==> config.mk <==
export PLATFORM = ihp-sg13g2
export DESIGN_NAME = uart_rx
export DESIGN_NICKNAME = d
export VERILOG_FILES = /design/src/rtl/uart_rx.sv
export SDC_FILE = /design/constraint.sdc
export NUM_CORES = 1
export LEC_CHECK = 0
export ABC_AREA = 1
export BUFFER_PORTS_ARGS = -buffer_cell sg13g2_buf_4
export CELL_PAD_IN_SITES_DETAIL_PLACEMENT = 1
export CELL_PAD_IN_SITES_GLOBAL_PLACEMENT = 2
export CORE_MARGIN = 30
export CORE_UTILIZATION = 38
export CTS_CLUSTER_DIAMETER = 40
export CTS_CLUSTER_SIZE = 6
export DETAILED_ROUTE_END_ITERATION = 12
export GPL_ROUTABILITY_DRIVEN = 0
export HOLD_SLACK_MARGIN = 0.02
export PLACE_DENSITY_LB_ADDON = 0.1
export SLEW_MARGIN = 20
export SYNTH_ARGS = -nofsm -noshare
export SYNTH_HDL_FRONTEND = slang
export SYNTH_SLANG_ARGS = --single-unit
==> constraint.sdc <==
create_clock -name clk -period 1.2 [get_ports clk]
set_input_delay 0.24 -clock clk [delete_from_list [all_inputs] [get_ports clk]]
set_output_delay 0.24 -clock clk [all_outputs]
set_load 0.01 [all_outputs]
==> src/rtl/uart_rx.sv <==
// UART receiver with a 2-flop input synchronizer and an oversampled frame FSM.
// The start bit is qualified at its mid-point; data and stop bits are then
// sampled every OVERSAMPLE ticks, i.e. near the centre of each bit.
// A low stop bit reports a framing error and disarms the receiver, so a held-low
// line (break) cannot start a new frame until the line has been seen high again.
module uart_rx #(
  parameter int DATA_BITS  = 8,
  parameter int OVERSAMPLE = 16
) (
  input  logic                 clk,
  input  logic                 rst,
  input  logic                 baud_tick_os,
  input  logic                 rx_serial,
  output logic [DATA_BITS-1:0] rx_data,
  output logic                 rx_valid,
  output logic                 rx_frame_err,
  output logic                 rx_busy
);

  localparam int TW = $clog2(OVERSAMPLE);
  localparam int BW = (DATA_BITS > 1) ? $clog2(DATA_BITS) : 1;

  // Tick value that marks the middle of the start bit, counted from the falling edge.
  localparam logic [TW-1:0] TICK_MID = TW'(OVERSAMPLE / 2 - 1);
  // Tick value that marks one full bit period after the previous sample point.
  localparam logic [TW-1:0] TICK_END = TW'(OVERSAMPLE - 1);
  localparam logic [BW-1:0] BIT_LAST = BW'(DATA_BITS - 1);

  typedef enum logic [1:0] {
    S_IDLE  = 2'd0,
    S_START = 2'd1,
    S_DATA  = 2'd2,
    S_STOP  = 2'd3
  } state_t;

  logic                 sync1_q;
  logic                 sync2_q;
  logic                 rxs;
  state_t               state_q;
  logic                 armed_q;
  logic [TW-1:0]        tick_q;
  logic [BW-1:0]        bit_q;
  logic [DATA_BITS-1:0] shift_q;
  logic [DATA_BITS-1:0] rx_data_q;
  logic                 rx_valid_q;
  logic                 rx_frame_err_q;

  // Bring the asynchronous line into the clk domain; reset to the idle (high) level.
  always_ff @(posedge clk or posedge rst) begin
    if (rst) begin
      sync1_q <= 1'b1;
      sync2_q <= 1'b1;
    end else begin
      sync1_q <= rx_serial;
      sync2_q <= sync1_q;
    end
  end

  assign rxs = sync2_q;

  // Frame FSM: start detection, bit-centre sampling, stop check and result pulses.
  always_ff @(posedge clk or posedge rst) begin
    if (rst) begin
      state_q        <= S_IDLE;
      armed_q        <= 1'b1;
      tick_q         <= '0;
      bit_q          <= '0;
      shift_q        <= '0;
      rx_data_q      <= '0;
      rx_valid_q     <= 1'b0;
      rx_frame_err_q <= 1'b0;
    end else begin
      rx_valid_q     <= 1'b0;
      rx_frame_err_q <= 1'b0;
      case (state_q)
        S_IDLE: begin
          // A falling edge is acted on immediately; the tick only paces later sampling.
          if (rxs) begin
            armed_q <= 1'b1;
          end else if (armed_q) begin
            state_q <= S_START;
            tick_q  <= '0;
            armed_q <= 1'b0;
          end
        end

        S_START: begin
          if (baud_tick_os) begin
            if (tick_q == TICK_MID) begin
              tick_q <= '0;
              if (!rxs) begin
                state_q <= S_DATA;
                bit_q   <= '0;
              end else begin
                // Line went back high before mid-bit: treat as a glitch, report nothing.
                state_q <= S_IDLE;
              end
            end else begin
              tick_q <= tick_q + 1'b1;
            end
          end
        end

        S_DATA: begin
          if (baud_tick_os) begin
            if (tick_q == TICK_END) begin
              tick_q <= '0;
              for (int i = 0; i < DATA_BITS; i++) begin
                if (bit_q == BW'(i)) begin
                  shift_q[i] <= rxs;
                end
              end
              if (bit_q == BIT_LAST) begin
                state_q <= S_STOP;
                bit_q   <= '0;
              end else begin
                bit_q <= bit_q + 1'b1;
              end
            end else begin
              tick_q <= tick_q + 1'b1;
            end
          end
        end

        S_STOP: begin
          if (baud_tick_os) begin
            if (tick_q == TICK_END) begin
              tick_q  <= '0;
              state_q <= S_IDLE;
              if (rxs) begin
                rx_data_q  <= shift_q;
                rx_valid_q <= 1'b1;
              end else begin
                // Keep the last good word; stay disarmed until the line returns high.
                rx_frame_err_q <= 1'b1;
                armed_q        <= 1'b0;
              end
            end else begin
              tick_q <= tick_q + 1'b1;
            end
          end
        end

        default: begin
          state_q <= S_IDLE;
          tick_q  <= '0;
          bit_q   <= '0;
        end
      endcase
    end
  end

  assign rx_data      = rx_data_q;
  assign rx_valid     = rx_valid_q;
  assign rx_frame_err = rx_frame_err_q;
  assign rx_busy      = (state_q != S_IDLE);

endmodule

# --- Word-level counts from Yosys, hierarchy flattened ---
# Cells that the tools add are included.
classes:
  muxes: 37
  n_reduce_logical: 19
  n_addsub: 2
  eq_ne: 24
ops:
  columns: ["cell", "count"]
  rows:
  - ["$reduce_and 4->1", 11]
  - ["$mux 4", 6]
  - ["$ne 2x2->1 const B", 11]
  - ["$mux 2", 10]
  - ["$mux 3", 6]
  - ["$eq 3x3->1 const B", 4]
  - ["$pmux 4 s3", 1]
  - ["$mux 1", 11]
  - ["$reduce_and 9->1", 1]
  - ["$pmux 2 s4", 1]
  - ["$eq 3x2->1 const B", 2]
  - ["$pmux 3 s2", 1]
  - ["$reduce_and 6->1", 1]
  - ["$reduce_bool 2->1", 3]
  - ["$add 4x1->4 const B", 1]
  - ["$eq 2x2->1 const B", 2]
  - ["$eq 4x3->1 const B", 1]
  - ["$eq 4x4->1 const B", 1]
  - ["$add 3x1->3 const B", 1]
  - ["$eq 3x1->1 const B", 1]
  - ["$logic_not 3->1", 1]
  - ["$eq 2x1->1 const B", 1]
  - ["$logic_not 2->1", 1]
  - ["$ne 2x1->1 const B", 1]
  - ["2 further kinds", 2]
word_totals:
  out_inout_bits: 11
  in_bits: 4
  reg_bits: 30

# --- Depth between registers and ports, before layout ---
# Gate-level depths: netlist (run 1).
depth:
  word_depth: 5
  depth_mapped: 9
  ltp_nobuf: 9

# --- Worst setup path after synthesis (run 1) ---
# OpenSTA, ideal clock, no wires.
synth_timing:
  path_kind: "flip-flop to flip-flop"
  start: "register tick_q[0]"
  end: "register rx_data_q[0], in the netlist rx_data[0]"
  stages_incl_launch_ff: 7
  arrival_ps: 908
  setup_slack_ps: 166
  period_less_slack_ps: 1034
  cell_sequence: "dfrbpq_1 > nand3_1 > nor3_2 > nand3_1 > buf_4 > buf_16 > o21ai_1"
synth_between:
  elab_chain_len: 2
synth_lines:
  columns: ["item", "line", "rtl"]
  rows:
  - ["start: declaration", "41", "logic [TW-1:0] tick_q;"]
  - ["start signal: assignment", "99", "tick_q <= tick_q + 1'b1;"]
  - ["start signal: assignment", "120", "tick_q <= tick_q + 1'b1;"]
  - ["start signal: assignment", "139", "tick_q <= tick_q + 1'b1;"]
  - ["$eq 4x4->1", "127", "if (tick_q == TICK_END) begin"]
  - ["$reduce_and 4->1 (no source line)", null, null]
  - ["end signal: assignment", "131", "rx_data_q <= shift_q;"]
  - ["end: declaration", "44", "logic [DATA_BITS-1:0] rx_data_q;"]
# No other way between the ends.
# A chain may end at the register's enable or synchronous reset.

# --- Worst setup path in the final report (run 1) ---
layout_timing:
  start: "register state_q[1]"
  end: "register shift_q[6]"
layout_between:
  elab_chain_len: 2
layout_lines:
  columns: ["item", "line", "rtl"]
  rows:
  - ["start: declaration", "39", "state_t state_q;"]
  - ["start signal: assignment", "64", "state_q <= S_IDLE;"]
  - ["start signal: assignment", "81", "state_q <= S_START;"]
  - ["start signal: assignment", "92", "state_q <= S_DATA;"]
  - ["$eq 2x2->1", "75", "case (state_q)"]
  - ["$reduce_and 4->1 (no source line)", null, null]
  - ["end signal: indexed assignment", "110", "shift_q[i] <= rxs;"]
  - ["end: declaration", "43", "logic [DATA_BITS-1:0] shift_q;"]
# No other way between the ends.

==> results of run 1 <==
cells in the mapped netlist (all sizes together):
cell / number
dfrbpq: 30
nor2b: 4
nand3: 16
buf: 3
a21oi: 6
nand2b: 2
and2: 1
nor2: 14
nand2: 37
inv: 23
nor3: 4
o21ai: 20
a22oi: 1
worst reg2reg max path: stages (launching register included):
cell,delay (ps)
dfrbpq_1,250
inv_1,70
nor2_1,80
inv_1,100
nor2_1,180
nand3_1,160
o21ai_1,110
cells by family (layout without fill, tap and decap cells):
family	Yosys count	count (layout)	share of synthesized area
buffers and inverters	26	62	0.07599
AOI/OAI and AO/OA	27	27	0.09748
and+or+nand+nor	78	78	0.2459
DFF	30	30	0.5807
per-layer routing:
metal | routed length (µm) | GRT usage | share of wire | vias up
Metal3 | 1685 | 0.04411 | 0.39 | 4
Metal1 | - | - | - | 615
Metal2 | 2561 | 0.08945 | 0.60 | 480
Metal4 | 26 | 0 | 0.0061 | 0
Metal5 | 0 | 0 | 0 | -
cell type report:
class / count / area [µm²] / area share
repair buffers: 28 / 330.2 / 0.1121
clock buffers: 9 / 130.6 / 0.04436
inverters: 23 / 125.2 / 0.04251
multi-input cells: 105 / 876.4 / 0.2976
clock inverters: 2 / 10.89 / 0.003697
flip-flops and latches: 30 / 1471 / 0.4997
stage by stage:
stage / hold WS [ps] / instance area, µm² / util / std cells / power [W]
2_1_floorplan: 183.6 / 2531 / - / 161 / 0.001933
3_3_place_gp: 186.9 / 2774 / 0.4308 / 184 / 0.002077
3_5_place_dp: 192.3 / 2774 / 0.4308 / 184 / 0.002092
4_1_cts: 128.1 / 2916 / 0.4528 / 195 / 0.002614
5_1_grt: 107.6 / 2945 / 0.4573 / 197 / 0.002745
6_report: 134.4 / 2945 / 0.4573 / 197 / 0.002608
worst min-delay path by stage:
stage | depth (start not counted) | slack (ps) | from | endpoint
final | 2 | 130 | rx_serial | sync1_q
after global routing | 2 | 110 | rx_serial | sync1_q
after CTS | 2 | 130 | rx_serial | sync1_q
after detailed placement | 0 | 190 | sync1_q | rxs
after global placement | 0 | 190 | sync1_q | rxs
after floorplan | 0 | 180 | sync1_q | rxs
power by group:
group	internal (W)	switching (W)
sequential	0.00154	0.0000857
clock	0.000278	0.000233
combinational	0.000177	0.000290
total	0.00200	0.000609
registers in the layout (all words and copies together), names as in the netlist:
signal        cells
rx_data           8
bit_q             3
state_q           2
rx_valid          1
rxs               1
sync1_q           1
armed_q           1
shift_q           8
tick_q            4
rx_frame_err      1
what timing repair did:
| action | in CTS | in global routing |
|---|---|---|
| setup buffers | 0 | 2 |
| resized for setup | 0 | 4 |
| endpoints found under the setup margin | 0 | 10 |
==> results.ini, run 1 <==
[global_routing]
antenna_violations_before_repair=0
grt_pass1_vias=1134
wire_length_of_the_first_global_routing_pass_um=6796
grt_remaining_overflow=0
grt_use_total=0.03208
largest_net_degree_at_the_start_of_global_routing=9

[cts]
cts-buffers-inserted=9
clk_path_buf_depth=2
htree_num_levels=3
cts.clk_slew.worst_paths_ps=40
cts.hold.buffers_added=0
clock_sinks=30
worst_skew_late_latency_ps=220
cts_tree=done
ctsRootBufferMaster=buf_4

[setup_path]
setup.worst_path.end_class=flip-flop
worstPathCellList=inv_1 -> nor2_1 -> inv_1 -> nor2_1 -> nand3_1 -> o21ai_1
cp-endpoint=shift_q[6]
critPathTopFamily=simple AND/OR/NAND/NOR gates
critPathRequiredTime_ps=1290
worstPathBufferInverterCount=2
reg2regPathDepth=6
cp_slowest_cell=dfrbpq_1
worst-r2r-setup-slack_ps=110
worst_setup_path_startpoint=state_q[1]
r2r_end=shift_q[6]
worst_ep_arrival_time_ps=1180
worst-path-stages=6
cp-start-kind=flip-flop
cp_slowest_stage_delay_ps=250
critical_path_peak_fanout=6
worst_r2r_startpoint=state_q[1]
critical_path_class=flip-flop to flip-flop

[drt]
drt_first_iter_violations=56
avgViaCountPerCell=5.579
drt.antenna.violating_nets=0
number_of_iterations_in_the_first_detailed_routing_pass=4
drcViolationCount=0
drt-total-wl_um=4273
via_count=1099
wl_per_cell_um=21.69

[layout]
area_growth_syn_to_layout_pct=16.34
layout_commonest_cell=nand2_1
post_route_cells_drive_above_1_share=0.1523
layout.cells.most_common_list=nand2_1, dfrbpq_1, inv_1
fill_cells=467
antenna-diode-count=0
final_net_count=201

[floorplan]
die-area_um2=20050
floorplan.core_area_um2=6439
io_pins=15
die_h_um=141.6
row_count=21
floorplan.die.width_um=141.6
start_util=0.3931
num_tap_cells=0

[synth]
ys_top_cells_by_area=dfrbpq_1, nand2_1, o21ai_1
syn-mean-instance-area_um2=15.72
synth_cell_types=16
synth.yosys.warnings=1
synth_nets=165
synthCells=161
synth.ff_latch_count=30
yosysTopAreaCellShare=0.5807
post_synth_instance_area_um2=2531
synth_top_area_cell=dfrbpq_1
sequential_area_share_after_synthesis=0.5807

[sta]
fraction_of_the_cycle_the_final_worst_path_needs=0.9047
grt_setup_unrepaired=no
max_slew_margin=0.8963
hold_violations=0
period_needed_ps=1086
final.setup.worst_slack_ps=114.4
worst_pin_slew_ps=260.1
timing.final.setup_violations=0
finalMaxSlewViolations=0
fin_worst_skew_ps=4.278
timing.setup.tns_ps=0
clock.fmax_ghz=0.9211
drv_fanout=0

[outcome]
outcome=completed

[placement]
port-buffer-count=14
detailedPlace.worstSlack_ps=50.23
dp_hpwl_um=3325

[power]
worst_ir_drop_vdd_v=0.007904
static_leakage_nw=209.6
p_per_cell_area_nw_per_um2=885.8

[hold_path]
timing.hold.worst.class=input pin to flip-flop

[flow_run]
cap_violations=0

Note: power is estimated with default switching activity, not from simulation.
==> run 2, diff against run 1 <==
Settings changed: CORE_MARGIN 30 to 25.
==> run 2 against run 1 <==
Against the previous run:
- cell count shrank 1.0%
- critical path depth decreased by 1
- non-clock buffer count decreased by 2
- sequential power is essentially flat
- total power fell by 0.26%
- clock skew about the same
- register-to-register slack barely moved
- worst hold slack better by 2.9 ps
- die area fell by 14%
- count of clock-buffer cells in the layout unchanged
- core utilization shrank 0.51 points
==> results.ini, run 2 (same netlist as run 1, synthesis figures left out) <==
[outcome]
outcome=completed  ; unchanged

[sta]
max_slew_margin=0.8954  ; was 0.8963
fraction_of_the_cycle_the_final_worst_path_needs=0.9079  ; was 0.9047
grt_setup_unrepaired=yes  ; was no
clock.fmax_ghz=0.9178  ; was 0.9211 GHz
hold_ws_ps=137.4  ; was 134.4 ps
timing.setup.tns_ps=0  ; unchanged
timing.final.setup_violations=0  ; unchanged
drv_fanout=0  ; unchanged
finalMaxSlewViolations=0  ; unchanged
period_needed_ps=1090  ; was 1086 ps
fin_worst_skew_ps=4.214  ; was 4.278 ps
worst_pin_slew_ps=262.4  ; was 260.1 ps
hold_violations=0  ; unchanged

[power]
static_leakage_nw=213.4  ; was 209.6 nW
total_chip_power_w=0.002602  ; was 0.002608 W
worst_ir_drop_vdd_v=0.008360  ; was 0.007904 V
p_per_cell_area_nw_per_um2=893.4  ; was 885.8 nW/µm²

[layout]
fill_cells=463  ; was 467
antenna-diode-count=0  ; unchanged
multiInputGateArea_um2=880.0  ; was 876.4 µm²
post_route_cells_drive_above_1_share=0.1538  ; was 0.1523
final_core_utilization=0.4522  ; was 0.4573
sequential_area_um2=1470  ; was 1471 µm²
area_growth_syn_to_layout_pct=15.05  ; was 16.34%
layout_commonest_cell=nand2_1  ; unchanged
final_net_count=199  ; was 201
layout.cells.most_common_list=nand2_1, dfrbpq_1, inv_1  ; unchanged

[hold_path]
worst_hold_path.num_cells=2  ; unchanged
timing.hold.worst.class=input pin to flip-flop  ; unchanged

[cts]
clock_sinks=30  ; unchanged
htree_num_levels=3  ; unchanged
cts.hold.buffers_added=0  ; unchanged
ctsRootBufferMaster=buf_4  ; unchanged
worst_skew_late_latency_ps=220  ; about the same
cts-buffers-inserted=9  ; unchanged
cts.clk_slew.worst_paths_ps=40  ; about the same
clk_path_buf_depth=2  ; unchanged
cts_tree=done  ; unchanged

[drt]
drt-total-wl_um=4229  ; was 4273 µm
drt.antenna.violating_nets=0  ; unchanged
number_of_iterations_in_the_first_detailed_routing_pass=2  ; was 4
wl_per_cell_um=21.69  ; about the same
avgViaCountPerCell=5.600  ; was 5.579
drt_first_iter_violations=43  ; was 56
via_count=1092  ; was 1,099
drcViolationCount=0  ; unchanged

[global_routing]
largest_net_degree_at_the_start_of_global_routing=9  ; unchanged
grt_use_total=0.03726  ; was 0.03208
grt_remaining_overflow=0  ; unchanged
grt_pass1_vias=1188  ; was 1,134
wire_length_of_the_first_global_routing_pass_um=7034  ; was 6796 µm
antenna_violations_before_repair=0  ; unchanged

[floorplan]
row_count=21  ; unchanged
floorplan.die.width_um=131.6  ; was 141.6 µm
start_util=0.3931  ; unchanged
die_h_um=131.6  ; was 141.6 µm
io_pins=15  ; unchanged
die-area_um2=17320  ; was 20,050 µm²
num_tap_cells=0  ; unchanged
floorplan.core_area_um2=6439  ; unchanged

[flow_run]
cap_violations=0  ; unchanged

[setup_path]
timing.critical_path.mode_cell=nand3_1
critPathRequiredTime_ps=1290  ; about the same
cp-start-kind=flip-flop  ; unchanged
cp_slowest_stage_delay_ps=220  ; was 250 ps
worstPathCellList=nand3_1 -> nor3_2 -> nand3_1 -> buf_2 -> o21ai_1  ; was inv_1 -> nor2_1 -> inv_1 -> nor2_1 -> nand3_1 -> o21ai_1
cp_slowest_cell=dfrbpq_1  ; unchanged
setup.worst_path.end_class=flip-flop  ; unchanged
reg2regPathDepth=5  ; was 6
critical_path_class=flip-flop to flip-flop  ; unchanged
worst_ep_arrival_time_ps=1180  ; about the same
critical_path_peak_fanout=8  ; was 6

[placement]
dp_hpwl_um=3306  ; was 3325 µm
port-buffer-count=14  ; unchanged

==> run 2: per-stage QoR <==
| stage | instance area, µm² | cells | setup WS (ps) |
|---|---|---|---|
| 2_1_floorplan | 2531 | 161 | 166.0 |
| 3_3_place_gp | 2749 | 183 | 103.1 |
| 3_5_place_dp | 2749 | 183 | 76.32 |
| 4_1_cts | 2890 | 194 | 62.93 |
| 5_1_grt | 2912 | 195 | -2.178 |
| 6_report | 2912 | 195 | 110.5 |
==> run 2: worst max-delay path: cells and delay by family, from the launching register on <==
family | cells | cell delay, ps
flops | 1 | 220
simple gates | 3 | 490
buf+inv | 1 | 160
compound gates | 1 | 90
==> run 2: final cells by class <==
type,count,area share
clock buffer,9,0.04486
timing repair buffer,26,0.1016
inverter,23,0.04299
clock inverter,2,0.003738
multi-input combinational,105,0.3022
sequential,30,0.5047
==> run 2: metal layers <==
| layer | wire length, µm | vias up | global-route usage |
|---|---|---|---|
| Metal1 | - | 605 | - |
| Metal4 | 10 | 0 | 0 |
| Metal2 | 2221 | 485 | 0.08956 |
| Metal3 | 1997 | 2 | 0.06245 |
| Metal5 | 0 | - | 0 |
==> run 2: final timing paths <==
kind / startpoint / end / slack, ps
worst max register to register: tick_q[0] / rx_data[3] / 110
max in group asynchronous: rst / state_q[0] / 620
min in group asynchronous: rst / rx_data[7] / 290
worst min-delay path: rx_serial / sync1_q / 140
worst min register to register: sync1_q / rxs / 200
worst max-delay path: tick_q[0] / rx_data[3] / 110
==> run 2: repair_timing <==
| action | CTS | global route |
|---|---|---|
| endpoints found under the hold margin | 0 | 0 |
| gates resized for setup | 0 | 5 |
| setup buffers | 0 | 1 |
| endpoints found under the setup margin | 0 | 16 |
==> run 2: where the power goes <==
group / total, W / switching (W) / internal [W]
Clock: 0.000515 / 0.000237 / 0.000278
Combinational: 0.000463 / 0.000283 / 0.000180
Sequential: 0.00162 / 0.0000834 / 0.00154
==> run 3, diff against run 2 <==
Settings changed: ABC_AREA 1 to not set, CORE_UTILIZATION 38 to 40.
==> run 3 against run 2 <==
Against the previous run:
- critical endpoint is now rx_data[2]
- non-clock buffer count up 7
- wire length down 11%
- core utilization up 3.7 points
==> results.ini, run 3 <==
[floorplan]
floorplan.core_area_um2=5915  ; was 6439 µm²
start_util=0.4221  ; was 0.3931
row_count=20  ; was 21
die_h_um=129.0  ; was 131.6 µm
io_pins=15  ; unchanged
die-area_um2=16640  ; was 17,320 µm²
num_tap_cells=0  ; unchanged
floorplan.die.width_um=129.0  ; was 131.6 µm

[sta]
drv_fanout=0  ; unchanged
worst_pin_slew_ps=195.6  ; was 262.4 ps
max_slew_margin=0.9220  ; was 0.8954
finalMaxSlewViolations=0  ; unchanged
period_needed_ps=1073  ; was 1090 ps
grt_setup_unrepaired=no  ; was yes
fraction_of_the_cycle_the_final_worst_path_needs=0.8943  ; was 0.9079
clock.fmax_ghz=0.9318  ; was 0.9178 GHz
hold_violations=0  ; unchanged
hold_ws_ps=141.5  ; was 137.4 ps
timing.setup.tns_ps=0  ; unchanged
timing.final.setup_violations=0  ; unchanged
fin_worst_skew_ps=4.702  ; was 4.214 ps

[setup_path]
critPathTopFamily=simple AND/OR/NAND/NOR gates  ; unchanged
cp-start-kind=flip-flop  ; unchanged
worstPathBufferInverterCount=1  ; unchanged
critical_path_class=flip-flop to flip-flop  ; unchanged
worstPathCellList=and4_1 -> and2_2 -> and4_1 -> buf_8 -> mux2_1  ; was nand3_1 -> nor3_2 -> nand3_1 -> buf_2 -> o21ai_1
critical_path_peak_fanout=8  ; unchanged
cp_slowest_stage_delay_ps=220  ; about the same
timing.critical_path.mode_cell=and4_1  ; was nand3_1
critPathRequiredTime_ps=1300  ; was 1290 ps
worst_ep_arrival_time_ps=1170  ; was 1180 ps
cp_slowest_cell=dfrbpq_1  ; unchanged
setup.worst_path.end_class=flip-flop  ; unchanged

[global_routing]
antenna_violations_before_repair=0  ; unchanged
largest_net_degree_at_the_start_of_global_routing=9  ; unchanged
grt_pass1_vias=997  ; was 1,188
wire_length_of_the_first_global_routing_pass_um=6112  ; was 7034 µm
grt_remaining_overflow=0  ; unchanged
grt_use_total=0.03560  ; was 0.03726

[placement]
port-buffer-count=14  ; unchanged
dp_hpwl_um=2880  ; was 3306 µm

[drt]
drt.antenna.violating_nets=0  ; unchanged
drt_first_iter_violations=41  ; was 43
avgViaCountPerCell=5.783  ; was 5.600
route.metal3.wl_um=1848  ; was 1997 µm
wl_metal2_um=1897  ; was 2221 µm
number_of_iterations_in_the_first_detailed_routing_pass=3  ; was 2
route.metal4.wl_um=0  ; was 10 µm
dr.max_layer_used=Metal3  ; was Metal4
via_count=908  ; was 1,092
wl_per_cell_um=23.86  ; was 21.69 µm
drt-total-wl_um=3746  ; was 4229 µm
drcViolationCount=0  ; unchanged

[cts]
cts.hold.buffers_added=0  ; unchanged
post-cts-setup-buffers=0  ; unchanged
cts_tree=done  ; unchanged
worst_skew_late_latency_ps=220  ; about the same
cts-buffers-inserted=9  ; unchanged
ctsRootBufferMaster=buf_4  ; unchanged
clk_path_buf_depth=2  ; unchanged
clock_sinks=30  ; unchanged
htree_num_levels=3  ; unchanged
cts.clk_slew.worst_paths_ps=30  ; was 40 ps
cts.repair.resized=0  ; unchanged

[layout]
area_growth_syn_to_layout_pct=15.99  ; was 15.05%
sequential_area_um2=1470  ; unchanged
antenna-diode-count=0  ; unchanged
fill_cells=396  ; was 463
layout.cells.most_common_list=dfrbpq_1, buf_4, mux2_1  ; was nand2_1, dfrbpq_1, inv_1
final_net_count=161  ; was 199
layout_commonest_cell=dfrbpq_1  ; was nand2_1
multiInputGateArea_um2=881.8  ; was 880.0 µm²
post_route_cells_drive_above_1_share=0.1911  ; was 0.1538

[synth]
cell_types_with_the_highest_counts_after_synthesis=dfrbpq_1, mux2_1, nand2_1  ; was nand2_1, dfrbpq_1, inv_1
synthCells=118  ; was 161
post_synth_instance_area_um2=2497  ; was 2531 µm²
synth_most_common_cell=dfrbpq_1  ; was nand2_1
syn-mean-instance-area_um2=21.16  ; was 15.72 µm²
synth_cell_types=23  ; was 16
synth.ff_latch_count=30  ; unchanged
synth_nets=122  ; was 165
ys_top_cells_by_area=dfrbpq_1, mux2_1, buf_8  ; was dfrbpq_1, nand2_1, o21ai_1
synth.yosys.warnings=1  ; unchanged
yosysTopAreaCellShare=0.5887  ; was 0.5807
sequential_area_share_after_synthesis=0.5887  ; was 0.5807
synth_top_area_cell=dfrbpq_1  ; unchanged
synth_ff_type=dfrbpq_1  ; unchanged

[power]
p_per_cell_area_nw_per_um2=878.0  ; was 893.4 nW/µm²
total_chip_power_w=0.002543  ; was 0.002602 W
worst_ir_drop_vdd_v=0.005379  ; was 0.008360 V
static_leakage_nw=189.8  ; was 213.4 nW

[outcome]
outcome=completed  ; unchanged

[flow_run]
cap_violations=0  ; unchanged

[hold_path]
timing.hold.worst.class=input pin to flip-flop  ; unchanged

## run 3: cell type report
cell class,instances,area share
clock buffer,9,0.04511
clock inverter,2,0.003759
inverter,7,0.01378
multi-input combinational,76,0.3045
sequential,30,0.5075
timing repair buffer,33,0.1253
## run 3: metal layers
layer   GRT usage  vias up
Metal1          -      506
Metal2    0.08072      402
Metal3    0.06345        0
Metal4          0        0
Metal5          0        -
## run 3: power by group
part	switching (W)	internal [W]
clock network	0.000227	0.000278
registers	0.000114	0.00155
logic	0.000194	0.000178
## run 3: path summary, 6_finish.rpt
kind | start | endpoint | slack [ps] | cells after the start
max in group asynchronous | rst | rx_data[3] | 580 | 3
setup / recovery | tick_q[1] | rx_data[2] | 130 | 5
setup reg to reg | tick_q[1] | rx_data[2] | 130 | 5
min in group asynchronous | rst | rx_data[0] | 350 | 2
hold / removal | rx_serial | sync1_q | 140 | 2
hold reg to reg | sync1_q | rxs | 200 | 0
## run 3: cells by family after synthesis
family	count (synthesis)	share of synthesized area
simple gates	43	0.1577
flops	30	0.5887
buf+inv	12	0.05959
xor+xnor	4	0.02326
mux	17	0.1235
compound gates	12	0.04722
## run 3: metrics by stage
stage | util | worst slack [ps] | cell area (µm²) | instances
finish | 0.4896 | 126.8 | 2896 | 157
global route | 0.4896 | 21.03 | 2896 | 157
CTS | 0.4890 | 31.05 | 2892 | 157
detailed placement | 0.4650 | 22.29 | 2751 | 146
global placement | 0.4650 | 5.297 | 2751 | 146
floorplan | - | 4.017 | 2497 | 118
